### src/rtl/memory_arbiter.sv
// memory_arbiter: shares one RAM port between instruction fetch and data memory.
// One RAM transaction is outstanding at a time. Address, store data and enables are
// latched at grant and held until the RAM answers ACCESS. An ERROR answer inserts a
// one-cycle RETRY gap with the enables low, then the same transaction is reissued.
// Instruction fetch is protected from data starvation by a saturating counter.
//
// Ports:
//   CLK, nRST            clock (rising edge), synchronous active-low reset
//   iREN, iaddr          instruction read request and word address
//   dREN, dWEN           data read / write request (never both high)
//   daddr, dstore        data address and store data
//   halt                 pipeline halted: no new instruction grants
//   ramstate, ramload    RAM status (FREE/BUSY/ACCESS/ERROR) and read data
//   iwait, dwait         per-requester stall, low for the completion cycle only
//   iload, dload         read data (live on completion, held afterwards)
//   ramREN, ramWEN       RAM enables
//   ramaddr, ramstore    RAM address and write data
module memory_arbiter #(
  parameter int unsigned DATA_STARVE_MAX = 4
) (
  input  logic        CLK,
  input  logic        nRST,
  input  logic        iREN,
  input  logic [31:0] iaddr,
  input  logic        dREN,
  input  logic        dWEN,
  input  logic [31:0] daddr,
  input  logic [31:0] dstore,
  input  logic        halt,
  input  logic [1:0]  ramstate,
  input  logic [31:0] ramload,
  output logic        iwait,
  output logic        dwait,
  output logic [31:0] iload,
  output logic [31:0] dload,
  output logic        ramREN,
  output logic        ramWEN,
  output logic [31:0] ramaddr,
  output logic [31:0] ramstore
);

  localparam logic [1:0] RamAccess = 2'd2;
  localparam logic [1:0] RamError  = 2'd3;
  localparam logic [3:0] StarveMax = 4'(DATA_STARVE_MAX);

  typedef enum logic [1:0] {StIdle, StData, StInstr, StRetry} state_e;

  state_e      state_q, state_d;
  logic        owner_data_q, owner_data_d;
  logic [31:0] addr_q, addr_d;
  logic [31:0] store_q, store_d;
  logic        ren_q, ren_d;
  logic        wen_q, wen_d;
  logic [31:0] iload_q, iload_d;
  logic [31:0] dload_q, dload_d;
  logic [3:0]  starve_q, starve_d;

  logic in_txn, i_done, d_done, d_win, i_win;

  always_comb begin
    in_txn = (state_q == StData) || (state_q == StInstr);
    i_done = (state_q == StInstr) && (ramstate == RamAccess);
    d_done = (state_q == StData) && (ramstate == RamAccess);
    // Data normally wins, but yields once it has starved a pending, unhalted fetch.
    d_win  = (dREN || dWEN) && ((starve_q < StarveMax) || !iREN || halt);
    i_win  = iREN && !halt;
  end

  always_comb begin
    state_d      = state_q;
    owner_data_d = owner_data_q;
    addr_d       = addr_q;
    store_d      = store_q;
    ren_d        = ren_q;
    wen_d        = wen_q;
    unique case (state_q)
      StIdle: begin
        if (d_win) begin
          state_d      = StData;
          owner_data_d = 1'b1;
          addr_d       = daddr;
          ren_d        = dREN;
          wen_d        = dWEN;
          if (dWEN) store_d = dstore;
        end else if (i_win) begin
          state_d      = StInstr;
          owner_data_d = 1'b0;
          addr_d       = iaddr;
          ren_d        = 1'b1;
          wen_d        = 1'b0;
        end
      end
      StData, StInstr: begin
        if (ramstate == RamAccess)     state_d = StIdle;
        else if (ramstate == RamError) state_d = StRetry;
      end
      StRetry: state_d = owner_data_q ? StData : StInstr;
      default: state_d = StIdle;
    endcase
  end

  always_comb begin
    starve_d = starve_q;
    if (d_done) begin
      if (!iREN)                     starve_d = 4'd0;
      else if (starve_q < StarveMax) starve_d = starve_q + 4'd1;
    end else if (i_done) begin
      starve_d = 4'd0;
    end
    iload_d = i_done ? ramload : iload_q;
    dload_d = (d_done && ren_q) ? ramload : dload_q;
  end

  always_ff @(posedge CLK) begin
    if (!nRST) begin
      state_q      <= StIdle;
      owner_data_q <= 1'b0;
      addr_q       <= '0;
      store_q      <= '0;
      ren_q        <= 1'b0;
      wen_q        <= 1'b0;
      iload_q      <= '0;
      dload_q      <= '0;
      starve_q     <= '0;
    end else begin
      state_q      <= state_d;
      owner_data_q <= owner_data_d;
      addr_q       <= addr_d;
      store_q      <= store_d;
      ren_q        <= ren_d;
      wen_q        <= wen_d;
      iload_q      <= iload_d;
      dload_q      <= dload_d;
      starve_q     <= starve_d;
    end
  end

  // Latched enables are kept through RETRY for the reissue; only the outputs are gated.
  assign ramREN   = in_txn && ren_q;
  assign ramWEN   = in_txn && wen_q;
  assign ramaddr  = addr_q;
  assign ramstore = store_q;
  assign iwait    = !i_done;
  assign dwait    = !d_done;
  assign iload    = iload_d;
  assign dload    = dload_d;

endmodule
### config.mk
export PLATFORM = ihp-sg13g2
export DESIGN_NAME = memory_arbiter
export DESIGN_NICKNAME = d
export VERILOG_FILES = /design/src/rtl/memory_arbiter.sv
export SDC_FILE = /design/constraint.sdc
export NUM_CORES = 1
export LEC_CHECK = 0
export ABC_AREA = 0
export BUFFER_PORTS_ARGS = -buffer_cell sg13g2_buf_2
export CAP_MARGIN = 5
export CORE_MARGIN = 18
export CORE_UTILIZATION = 51
export CTS_BUF_LIST = sg13g2_buf_2
export DETAILED_ROUTE_END_ITERATION = 10
export PLACE_DENSITY = 0.83
export SETUP_SLACK_MARGIN = 0.2
export SKIP_CTS_REPAIR_TIMING = 1
export SLEW_MARGIN = 0
export SYNTH_ARGS = -nofsm -noshare
export SYNTH_HDL_FRONTEND = slang
export SYNTH_SLANG_ARGS = --single-unit
export TNS_END_PERCENT = 1
### constraint.sdc
create_clock -name CLK -period 1.4 [get_ports CLK]
set_clock_uncertainty 0.15 [all_clocks]
set_input_delay 0.14 -clock CLK [delete_from_list [all_inputs] [get_ports CLK]]
set_output_delay 0.14 -clock CLK [all_outputs]
set_load 0.005 [all_outputs]
==> results, run 1 <==
- Walking the worst path, the cells encountered are nor2b_2, nand3_1, buf_8, buf_8, mux2_1, buf_2.
- Once detail routing completed, the nets flagged for antenna violations numbered 0.
- Internal power comes to 7.444 mW.
- Of the total power, the share spent switching nets is 0.2220.
- In the synthesized netlist, the number of instances is 609.
- The portion of total power attributed to sequential cells is 0.616.
- The final reports fail on fanout limit, setup timing.
- The number of max-slew violations in the final report came to 0.
- The most frequently used flop master after synthesis is sg13g2_dfrbpq_1.
- Setup violations remaining at the end of the flow were counted as 67.
- The number of failing hold endpoints at the final stage is 0.
- The total congestion overflow after global routing is 0.
- The kind of end point of the critical path is an output pin.
- The initial antenna violation count is 0.
- The total routing usage reported by global routing is 0.1059.
- The buffer type at the clock tree root is sg13g2_buf_2.
- Data arrives at the worst endpoint at 1.34 ns.
- The post-synthesis sequential element count is 137.
- STA puts the critical path data required time at 1.11 ns.
- The switching power total is 2.124 mW.
- For the pin with the worst max-slew slack, the measured transition is 0.2201 ns.
- The via count of the first global-routing pass was 6071.
- The first-pass GRT wire length is 42030 µm.
- The number of distinct standard cells referenced by the synthesized netlist is 27.
- The CTS tree is done.
- Counting stages on the worst path, the most repeated cell is sg13g2_buf_8.
- After floorplanning, the core was sized to cover 0.02222 mm².
- The residual DRC count is 0.
- Of the total power, combinational logic draws 0.201.
- The worst relative slew slack is 0.9122.
- Counting every sink on the clock net gives 137.
- Dividing the synthesized area by the synthesized cell count gives 19.12 µm².
- The post-placement cell count is 1040.
- The number of antenna diodes in the final layout is 0.
- The placed instance area is 0.01518 mm².
- After the last flow step, the layout net total stands at 1386.
- The area growth from synthesis to layout is 57.98%.
- Setup repair after global routing could not meet its margin everywhere.
- On the critical path, the stage with the largest delay is an instance of sg13g2_dfrbpq_2.
- The full die area is 0.03501 mm².
- The number of violations reported at the end of detailed-routing iteration 0 is 543.
- The width of the chip is 187.1 µm.
- Before CTS, the worst setup slack after placement is 0.04105 ns.
- For this run, the number of Yosys warnings is 1.
- Of all nets on the critical path, the largest fanout is 8.
- Tap insertion was completed with 0 tapcells.
- For this design the static power due to leakage is 415.1 nW.
- Counting the fill cells in the layout gives 751.
- Across all setup checks in the final design, the least slack found is -0.2325 ns.
- Power comes to 9.568 mW.
- The I/O pin count is 268.
- The worst setup path is launched from a flop.
- The largest net degree at the start of global routing is 17.
- The minimum clock period after layout is 1.632 ns.
- Port buffering added 267 buffers.
- The cell taking the most area after synthesis is sg13g2_dfrbpq_1.
- In the finished design, the share of the clock period the worst path needs comes to 1.166.
- The top-area cell type share of the netlist area is 0.5764.
- The max-fanout violation count is 1.
- The buffer and inverter count on the worst path is 3.
- The class of the worst hold path is in -> reg.
- The share of the Yosys chip area taken by registers is 0.5764.
- The maximum clock path buffer count is 3.
- The worst setup path is of the reg -> out kind.
- By area the synthesized netlist is led by sg13g2_dfrbpq_1 58%, sg13g2_mux2_1 10%, sg13g2_a21oi_1 8.2%.
- Among all cell types in the netlist, the one instantiated most often is sg13g2_dfrbpq_1.
- The clock slew at the register clock pins of the worst setup and hold paths is 0.05 ns.
- In this design, the largest share of critical-path delay is due to buffers and inverters.
- Using the TritonRoute via totals, the vias-per-cell ratio works out to 5.675.
- The total power per unit cell area is 520.1 mW/mm².
- In this run the cell area of the synthesized design comes to 0.01164 mm².
- Dividing the detail-routed wire length by the instance count gives 30.23 µm.
- For this run, the number of standard cells in the final layout without fillers is 1257.
- The latest clock arrival within the worst-skew pair is 0.41 ns.
- The die extent in y is 187.1 µm.
- VDD sags by at most 4.475 mV.
- For this block, the routed nets add up to 37990 µm of wire.
- The first detailed-routing pass ran for 4 iterations.
- The number of levels the H-tree was split into is 5.
- For this configuration, the core starts out at a cell density of 0.5241.
- The share of final-layout standard cells stronger than drive strength 1 is 0.2944.
- The longest individual stage delay on the worst path is 0.21 ns.
- Counting instances in the post-synthesis netlist gives the leading cell types as 137 x sg13g2_dfrbpq_1, 105 x sg13g2_a21oi_1, 70 x sg13g2_o21ai_1, 68 x sg13g2_and2_1, 65 x sg13g2_mux2_1.
- Detailed routing inserted a total of 7134 vias.
- The number of clock buffers added by TritonCTS is 49.
- The flow ran to the end, but the final reports show violations.
- The floorplan has 39 rows.
- The detailed placement HPWL is 22470 µm.
- The number of max-cap violations is 0.
- Based on the critical path, the design can be clocked at up to 612.6 MHz.
- Once layout is done, the placed cells without fillers occupy 0.01840 mm².
- The share of total power dissipated in the clock network is 0.183.
- The congestion estimate from routability-driven global placement came to 0.6060.
-- cell type report --
class,instances,area [µm²],area share
tie,137,994.3,0.05405
inverter,3,16.33,0.0008877
timing repair buffer,507,5812,0.3159
sequential,137,6715,0.3650
multi-input combinational,415,4365,0.2373
clock inverter,9,48.99,0.002663
clock buffer,49,444.5,0.02416
-- routing by layer --
metal / GRT usage / up-vias / wire, µm
Metal5: 0 / - / 21
Metal3: 0.1728 / 415 / 14930
Metal4: 0.002438 / 9 / 3086
Metal1: - / 3366 / -
Metal2: 0.2574 / 3344 / 19960
-- stage by stage --
stage	setup TNS [ns]	hold WS, ns	utilization
2_1_floorplan	0	0.09131	-
3_5_place_dp	0	0.1315	0.6833
4_1_cts	-21.53	-0.2844	0.7055
6_report	-12.85	0.04709	0.8279
5_1_grt	-20.96	0.0007608	0.8279
3_3_place_gp	0	0.1208	0.6833
-- cell usage in the layout, fill, tap and decap left out, types with 12 or more instances in the layout --
master                Yosys  layout
sg13g2_buf_2             28     325
sg13g2_tiehi              1     137
sg13g2_dfrbpq_1         137     135
sg13g2_dlygate4sd3_1      0     135
sg13g2_a21oi_1          105     101
sg13g2_o21ai_1           70      70
sg13g2_buf_1             11      68
sg13g2_and2_1            68      67
sg13g2_mux2_1            65      64
sg13g2_nand2_1           36      35
sg13g2_nand3_1           33      33
sg13g2_buf_8              6      19
sg13g2_inv_1              3      12
-- power groups by stage --
stage	Combinational (mW)	Clock [mW]	Sequential, mW
5_1_grt	2.06	1.94	5.90
2_1_floorplan	0.740	0	5.94
3_3_place_gp	1.39	0	5.95
6_report	1.92	1.75	5.89
4_1_cts	1.43	1.71	5.88
3_5_place_dp	1.42	0	5.97
-- path summary, 6_finish.rpt --
check | from | end | slack (ns) | depth (start not counted)
worst max-delay path | state_q[0] | dload[19] | -0.23 | 6
worst min-delay path | halt | ren_q | 0.05 | 5
worst max register to register | state_q[0] | ramstore[17] | 0 | 7
worst min register to register | starve_q[3] | starve_q[3] | 0.16 | 2
-- kinds of logic after synthesis --
kind of cell	after synthesis	share of synthesized area
compound gates	182	0.1436
xor+xnor	1	0.001247
buf+inv	56	0.05220
flops	137	0.5764
mux	65	0.1013
other cells	1	0.0006233
simple gates	167	0.1247
-- sequential cells by signal, indices dropped and copies added, names as in the netlist --
signal	flops
wen_q	1
iload_q	32
ramstore	32
ren_q	1
dload_q	32
starve_q	4
ramaddr	32
state_q	2
owner_data_q	1
-- worst min-delay path, stage by stage --
cell and delay [ns]:
sg13g2_buf_2 0.06, sg13g2_nand2b_1 0.11, sg13g2_a21oi_2 0.12, sg13g2_o21ai_1 0.11, sg13g2_nor2_1 0.04
No activity file was read; power rests on OpenSTA's default activity.
==> inputs of run 2 (changes only) <==
--- a/config.mk
+++ b/config.mk
@@ -5,17 +5,18 @@
 export SDC_FILE = /design/constraint.sdc
 export NUM_CORES = 1
 export LEC_CHECK = 0
-export ABC_AREA = 0
+export ABC_AREA = 1
 export BUFFER_PORTS_ARGS = -buffer_cell sg13g2_buf_2
 export CAP_MARGIN = 5
 export CORE_MARGIN = 18
-export CORE_UTILIZATION = 51
+export CORE_UTILIZATION = 52
 export CTS_BUF_LIST = sg13g2_buf_2
+export CTS_CLUSTER_DIAMETER = 30
 export DETAILED_ROUTE_END_ITERATION = 10
-export PLACE_DENSITY = 0.83
+export PLACE_DENSITY = 0.84
 export SETUP_SLACK_MARGIN = 0.2
 export SKIP_CTS_REPAIR_TIMING = 1
-export SLEW_MARGIN = 0
+export SLEW_MARGIN = 40
 export SYNTH_ARGS = -nofsm -noshare
 export SYNTH_HDL_FRONTEND = slang
 export SYNTH_SLANG_ARGS = --single-unit
==> run 2 against run 1 <==
  * The flow finishes with violations (hold timing, fanout limit, setup timing)
  * Non-clock buffer count fell by 10
  * Routed wire length increased by 7.1%
  * Flip-flop and latch count unchanged
  * Via count is 12% higher
  * Critical endpoint is now iload[13]
  * Highest routed layer unchanged
==> results, run 2 <==
- Setup repair after global routing could not meet its margin everywhere.
- The final clock period utilization by the worst path is 1.253 (+0.08696).
- The residual DRC count is 0 (unchanged).
- The post-placement cell count came to 1219 (+17%).
- The highest fanout seen on the critical path is 8 (unchanged).
- The I/O pin count is 268 (unchanged).
- The total power per unit cell area was 663.1 mW/mm² (+27%).
- The count of yosys warnings during synthesis is 1 (unchanged).
- The cell area after synthesis was 0.01227 mm² (+5.4%).
- The total congestion overflow after global routing came to 0 (unchanged).
- The min-delay analysis places its worst path in the category in -> reg.
- The number of input and output port buffers inserted was 267 (unchanged).
- The detailed placement HPWL was 22850 µm (+1.7%).
- The number of clock sinks seen by CTS is 137 (unchanged).
- The data arrival time of the worst path came to 1.46 ns (+0.12 ns).
- By instance count, the leading cell after synthesis is sg13g2_inv_1.
- The number of max-cap violations came to 0 (unchanged).
- The number of buffers created by CTS was 49 (unchanged).
- The class of the most critical setup path is reg -> out.
- The count of nets after finishing is 1545 (+11%).
- The largest net degree at the start of global routing is 17 (unchanged).
- The routed wire length per instance is 28.73 µm (-4.9%).
- The total number of vias is 7979 (+12%).
- The post-synthesis sequential element count is 137 (unchanged).
- The number of levels the H-tree was split into came to 5 (unchanged).
- The number of max-slew violations in the final report came to 0 (unchanged).
- The tap cell count is 0 (unchanged).
- The worst setup path is launched from a flop.
- The total chip power came to 12.68 mW (+33%).
- After synthesis, the cell types taking the most area are sg13g2_dfrbpq_1 55%, sg13g2_a21oi_1 8.1%, sg13g2_nor2_1 8.1%.
- The longest individual stage delay on the worst path is 0.23 ns (+0.02 ns).
- The maximum clock path buffer count is 3 (unchanged).
- The area growth from synthesis to layout is 55.88%.
- The sum of routed wire length over all layers is 40690 µm (+7.1%).
- The total core area is 0.02315 mm² (+4.2%).
- The total routing usage reported by global routing is 0.1013 (-0.004614).
- The data required time at the worst endpoint was 1.11 ns (about the same).
- Among all stages on the critical path, the largest delay is contributed by sg13g2_dfrbpq_2.
- Among cell families on the critical path, the largest total delay comes from buffers and inverters.
- The commonest cells after synthesis are 140 x sg13g2_inv_1, 137 x sg13g2_dfrbpq_1, 137 x sg13g2_nor2_1, 110 x sg13g2_a21oi_1, 66 x sg13g2_o21ai_1.
- The least setup slack across all paths after layout is -0.3542 ns (-0.1218 ns).
- The latest clock arrival within the worst-skew pair is 0.44 ns (+0.03 ns).
- The pre-CTS setup slack was -0.06409 ns (-0.1051 ns).
- The worst hold slack came to -0.1678 ns (-0.2149 ns).
- The minimum clock period after layout is 1.754 ns (+0.1218 ns).
- The width of the chip is 189.6 µm (+1.3%).
- The checks that failed: hold timing, fanout limit, setup timing.
- The post-detailed-route count of antenna-violating nets came to 0 (unchanged).
- The share of final-layout standard cells stronger than drive strength 1 is 0.3065 (+0.01215).
- The initial standard-cell utilization of the core was 0.5300 (+0.005926).
- The routed via count divided by cell count is 5.635 (-0.71%).
- The average size of a mapped cell is 15.81 µm² (-17%).
- The worst IR drop on VDD is 11.20 mV (+150%).
- Leaving out fill and tap cells, the most frequent cell in the layout is sg13g2_buf_2.
- The buffer type at the clock tree root is sg13g2_buf_2.
- The via count of the first global-routing pass was 6362 (+4.8%).
- The clock slew at the register clock pins of the worst setup and hold paths is 0.06 ns (about the same).
- The number of cells produced by synthesis was 776 (+27%).
- The run finished, with violations left.
- The buffer and inverter count on the worst path is 6 (+3).
- The reported leakage power is 448.0 nW (+7.9%).
- The final core area utilization is 0.8262 (-0.001768).
- The peak clock frequency supported by timing came to 570.1 MHz (-6.9%).
- The number of rows in the core area is 40 (+2.6%).
- The full die area is 0.03595 mm² (+2.7%).
- The CTS tree is done.
- The max-fanout violation count was 1 (unchanged).
- The global placement routability congestion was 0.6182 (+2.0%).
- The transition time of the tightest slew-check pin is 0.2298 ns (+0.009673 ns).
- Traced cell by cell, the critical path runs through inv_4, nor2_2, nor2b_2, buf_8, buf_2, buf_8, nor2_1, a21o_1, inv_1, buf_2.
- The number of standard cells in the final layout excluding fillers is 1416 (+13%).
- The final setup violation count was 68 (+1.5%).
- The first-pass GRT wire length is 41690 µm (-0.80%).
- The sequential fraction of the synthesis area is 0.5469 (-0.02941).
- The number of diodes added for antenna fixing is 0 (unchanged).
- The worst setup path is captured at an output pin.
- The first-pass detailed-route iteration total came to 4 (unchanged).
- In the layout the commonest cells are 336 x sg13g2_buf_2, 146 x sg13g2_inv_1, 137 x sg13g2_tiehi.
- The number of failing hold endpoints at the final stage was 10 (+10).
- The worst relative slew slack is 0.9084 (-0.003858).
- sg13g2_dfrbpq_1 takes more of the synthesized area than any other cell.
- The number of violations reported at the end of detailed-routing iteration 0 is 828 (+52%).
- The most frequently used flop master after synthesis is sg13g2_dfrbpq_1.
- The initial antenna violation count is 0 (unchanged).
- The number of distinct standard cells referenced by the synthesized netlist is 23 (-15%).
- The die extent in y is 189.6 µm (+1.3%).
- The top-area cell type share of the netlist area is 0.5469 (-0.02941).
==> run 2: metrics by stage <==
step / TNS (ns) / cell area, µm²
4_1_cts: -24.33 / 16200
2_1_floorplan: 0 / 13260
3_3_place_gp: 0 / 15690
6_report: -18.38 / 19130
5_1_grt: -28.36 / 19130
3_5_place_dp: -0.2010 / 15710
==> run 2: cell families (layout without fill, tap and decap cells) <==
kind of cell / Yosys count / in the layout / synth area share
AO/OA/AOI/OAI: 234 / 234 / 0.1940
XOR/XNOR: 1 / 1 / 0.001183
flip-flops: 137 / 137 / 0.5469
other: 1 / 137 / 0.0005915
AND/OR/NAND/NOR: 207 / 207 / 0.1278
buffers and inverters: 196 / 700 / 0.1295
==> run 2: path summary, 6_finish.rpt <==
| path | startpoint | to | slack, ns | cells after the start |
|---|---|---|---|---|
| hold / removal | ramload[15] | dload_q[15] | -0.17 | 5 |
| hold reg to reg | starve_q[3] | starve_q[3] | 0.14 | 2 |
| setup reg to reg | state_q[1] | ramstore[5] | 0.07 | 8 |
| setup / recovery | state_q[1] | iload[13] | -0.35 | 10 |
==> run 2: worst reg2reg max path: stages (launching register included) <==
cell and delay [ns]:
sg13g2_dfrbpq_2 0.22, sg13g2_nor2_2 0.14, sg13g2_inv_2 0.07, sg13g2_nor2_2 0.06, sg13g2_nand2_2 0.13, sg13g2_buf_8 0.15
sg13g2_buf_16 0.09, sg13g2_o21ai_1 0.13, sg13g2_a21oi_1 0.08
==> run 2: final cells by class <==
class / count / area [µm²]
Clock buffer: 49 / 444.5
Timing Repair Buffer: 497 / 6064
Clock inverter: 9 / 48.99
Fill cell: 762 / 4024
Inverter: 145 / 821.9
Tie cell: 137 / 994.3
Sequential cell: 137 / 6715
Multi-Input combinational cell: 442 / 4039
==> run 2: per-layer routing <==
metal,GRT usage,wire length (µm)
Metal2,0.2519,20440
Metal3,0.1625,15730
Metal5,0,171
Metal4,0.0008717,4346
==> run 2: report_power, final <==
part | switching [mW] | internal, mW
Combinational | 2.09 | 2.09
Sequential | 0.375 | 6.35
Clock | 1.08 | 0.709
==> inputs of run 3 (changes only) <==
--- a/config.mk
+++ b/config.mk
@@ -9,15 +9,13 @@
 export BUFFER_PORTS_ARGS = -buffer_cell sg13g2_buf_2
 export CAP_MARGIN = 5
 export CORE_MARGIN = 18
-export CORE_UTILIZATION = 52
+export CORE_UTILIZATION = 25
 export CTS_BUF_LIST = sg13g2_buf_2
 export CTS_CLUSTER_DIAMETER = 30
 export DETAILED_ROUTE_END_ITERATION = 10
-export PLACE_DENSITY = 0.84
 export SETUP_SLACK_MARGIN = 0.2
 export SKIP_CTS_REPAIR_TIMING = 1
 export SLEW_MARGIN = 40
 export SYNTH_ARGS = -nofsm -noshare
 export SYNTH_HDL_FRONTEND = slang
 export SYNTH_SLANG_ARGS = --single-unit
-export TNS_END_PERCENT = 1
==> run 3 against run 2 <==
  * Count of clock-buffer cells in the layout did not move
  * Maximum frequency rose by 1.0%
  * Clock power fell by 3%
  * Die area rose by 84%
  * Via count fell by 10%
  * Core utilization fell by 42 points
  * Register-to-register slack got worse by 0.41 ns
  * Combinational power fell by 9.3%
  * The run still ends with hold timing, fanout limit, setup timing unresolved
  * Worst setup slack improved by 0.018 ns
  * Highest routed layer unchanged
  * Cell count rose by 3.0%
==> results, run 3 (synthesized netlist as in run 2, its figures left out) <==
- The clock slew at the register clock pins of the worst setup and hold paths is 0.06 ns (about the same).
- The minimum clock period after layout is 1.737 ns (-0.01750 ns).
- The number of input and output port buffers inserted is 267 (unchanged).
- The detailed placement HPWL was 24130 µm (+5.6%).
- The total chip power is 12.15 mW (-4.2%).
- The total core area is 0.04851 mm² (+110%).
- The residual DRC count is 0 (unchanged).
- The global placement routability congestion was 0.6060 (-2.0%).
- The library cells used most frequently in the layout, excluding fill and tap cells, are 340 x sg13g2_buf_2, 145 x sg13g2_inv_1, 137 x sg13g2_tiehi.
- The number of fillers in the final layout came to 2973 (+290%).
- The via count of the first global-routing pass is 6812 (+7.1%).
- The kind of start point of the critical path is a flop.
- The final core area utilization was 0.4021 (-0.4241).
- The sum of routed wire length over all layers is 35470 µm (-13%).
- The transition time of the tightest slew-check pin came to 0.2266 ns (-0.003209 ns).
- The total routing usage reported by global routing came to 0.05854 (-0.04274).
- The post-detailed-route count of antenna-violating nets is 0 (unchanged).
- The latest clock arrival within the worst-skew pair was 0.42 ns (-0.02 ns).
- The number of diodes added for antenna fixing came to 0 (unchanged).
- The path class of the tightest hold or removal check is in -> reg.
- The die extent in y is 257.5 µm (+36%).
- The area growth from synthesis to layout is 58.98%.
- The width of the chip is 257.5 µm (+36%).
- The total congestion overflow after global routing is 0 (unchanged).
- The number of buffers created by CTS is 49 (unchanged).
- The I/O pin count is 268 (unchanged).
- The initial standard-cell utilization of the core is 0.2529 (-0.2771).
- The data arrival time of the worst path was 1.89 ns (+0.43 ns).
- TritonCTS built the clock tree.
- The number of max-cap violations is 0 (unchanged).
- The share of final-layout standard cells stronger than drive strength 1 is 0.3345 (+0.02798).
- The critical path is of the reg -> reg type.
- The final reports fail on hold timing, fanout limit, setup timing.
- The number of standard cells in the final layout excluding fillers was 1459 (+3.0%).
- The cell sitting at the root of the clock tree is a sg13g2_buf_2.
- The routed via count divided by cell count is 4.907 (-13%).
- The maximum clock path buffer count is 3 (unchanged).
- STA classifies the critical path endpoint as a flop.
- The number of failing hold endpoints at the final stage is 15 (+5).
- The total number of vias is 7160 (-10%).
- The tap cell count is 0 (unchanged).
- The worst IR drop on VDD was 8.771 mV (-22%).
- The final setup violation count is 68 (unchanged).
- The worst hold slack is -0.1678 ns (+0.000008000 ns).
- The routed wire length per instance is 24.31 µm (-15%).
- The first-pass GRT wire length is 44820 µm (+7.5%).
- The initial antenna violation count is 0 (unchanged).
- The post-placement cell count is 1222 (+0.25%).
- The number of max-slew violations in the final report is 0 (unchanged).
- The reported leakage power was 1962 nW (+340%).
- The peak clock frequency supported by timing came to 575.8 MHz (+1.0%).
- Setup repair after global routing could not meet its margin everywhere.
- The final clock period utilization by the worst path is 1.241 (-0.01250).
- The number of rows in the core area is 58 (+45%).
- The data required time at the worst endpoint was 1.55 ns (+0.44 ns).
- The full die area is 0.06633 mm² (+84%).
- The number of clock sinks seen by CTS was 137 (unchanged).
- The count of nets after finishing is 1588 (+2.8%).
- The max-fanout violation count is 1 (unchanged).
- The total power per unit cell area was 622.7 mW/mm² (-6.1%).
- The library cell used most frequently in the layout, excluding fill and tap cells, is sg13g2_buf_2.
- The least setup slack across all paths after layout was -0.3367 ns (+0.01750 ns).
- The run finished, with violations left.
- The worst relative slew slack came to 0.9096 (+0.001280).
- The first-pass detailed-route iteration total is 5 (+1).
- The number of violations reported at the end of detailed-routing iteration 0 came to 315 (-62%).
- The number of levels the H-tree was split into was 5 (unchanged).
- The largest net degree at the start of global routing came to 17 (unchanged).
- The highest fanout seen on the critical path is 7 (-1).
run 3: changes by cell type in the layout (fill, tap and decap cells not counted), sizes merged:
cell         delta
dlygate4sd3     -2
buf            +45
run 3: final cells by class:
cell class,instances,area [µm²],area share
Sequential cell,137,6715,0.3442
Timing Repair Buffer,540,6274,0.3216
Multi-Input combinational cell,442,4208,0.2157
Tie cell,137,994.3,0.05097
Inverter,145,823.7,0.04222
Clock buffer,49,444.5,0.02279
Clock inverter,9,48.99,0.002511
run 3: worst paths after layout:
kind | from | slack [ns] | end | cells after the start
max | state_q[1] | -0.34 | iload_q[0] | 17
min | ramload[19] | -0.17 | dload_q[19] | 5
max reg2reg | state_q[1] | -0.34 | iload_q[0] | 17
min reg2reg | ramstore[22] | 0.14 | ramstore[22] | 2
run 3: worst max-delay path, stage by stage (launching register included):
cell             delay, ns
sg13g2_dfrbpq_2       0.22
sg13g2_inv_4          0.04
sg13g2_nor2_2         0.06
sg13g2_nor2b_2        0.12
sg13g2_buf_8          0.11
sg13g2_buf_16         0.09
sg13g2_nor2_2         0.03
sg13g2_a21o_1         0.12
sg13g2_buf_1          0.08
sg13g2_buf_1          0.06
sg13g2_buf_1          0.08
sg13g2_buf_1          0.07
sg13g2_buf_1          0.07
sg13g2_buf_1          0.07
sg13g2_buf_1          0.07
sg13g2_buf_1          0.06
sg13g2_buf_1          0.08
sg13g2_nor2_2         0.05
run 3: metrics by stage:
stage | hold WS [ns] | setup WS, ns | instance area [µm²] | setup TNS (ns)
final | -0.1678 | -0.3367 | 19510 | -14.85
after global routing | -0.2544 | -0.4749 | 19510 | -28.60
after CTS | -0.3208 | -0.4625 | 16280 | -25.19
after detailed placement | 0.1261 | 0.01764 | 15790 | 0
after global placement | 0.1164 | 0.09002 | 15770 | 0
after floorplan | 0.1005 | 0.3099 | 13260 | 0
run 3: power by group:
part | switching, mW | internal, mW
Clock | 1.01 | 0.708
Combinational | 1.90 | 1.89
Sequential | 0.289 | 6.35
run 3: per-layer routing:
metal	part of all wire	GRT usage	up-vias	routed length (µm)
Metal5	0.00031	0	-	11
Metal4	0.035	0	2	1249
Metal1	-	-	3746	-
Metal2	0.52	0.1264	3220	18340
Metal3	0.45	0.1089	192	15870
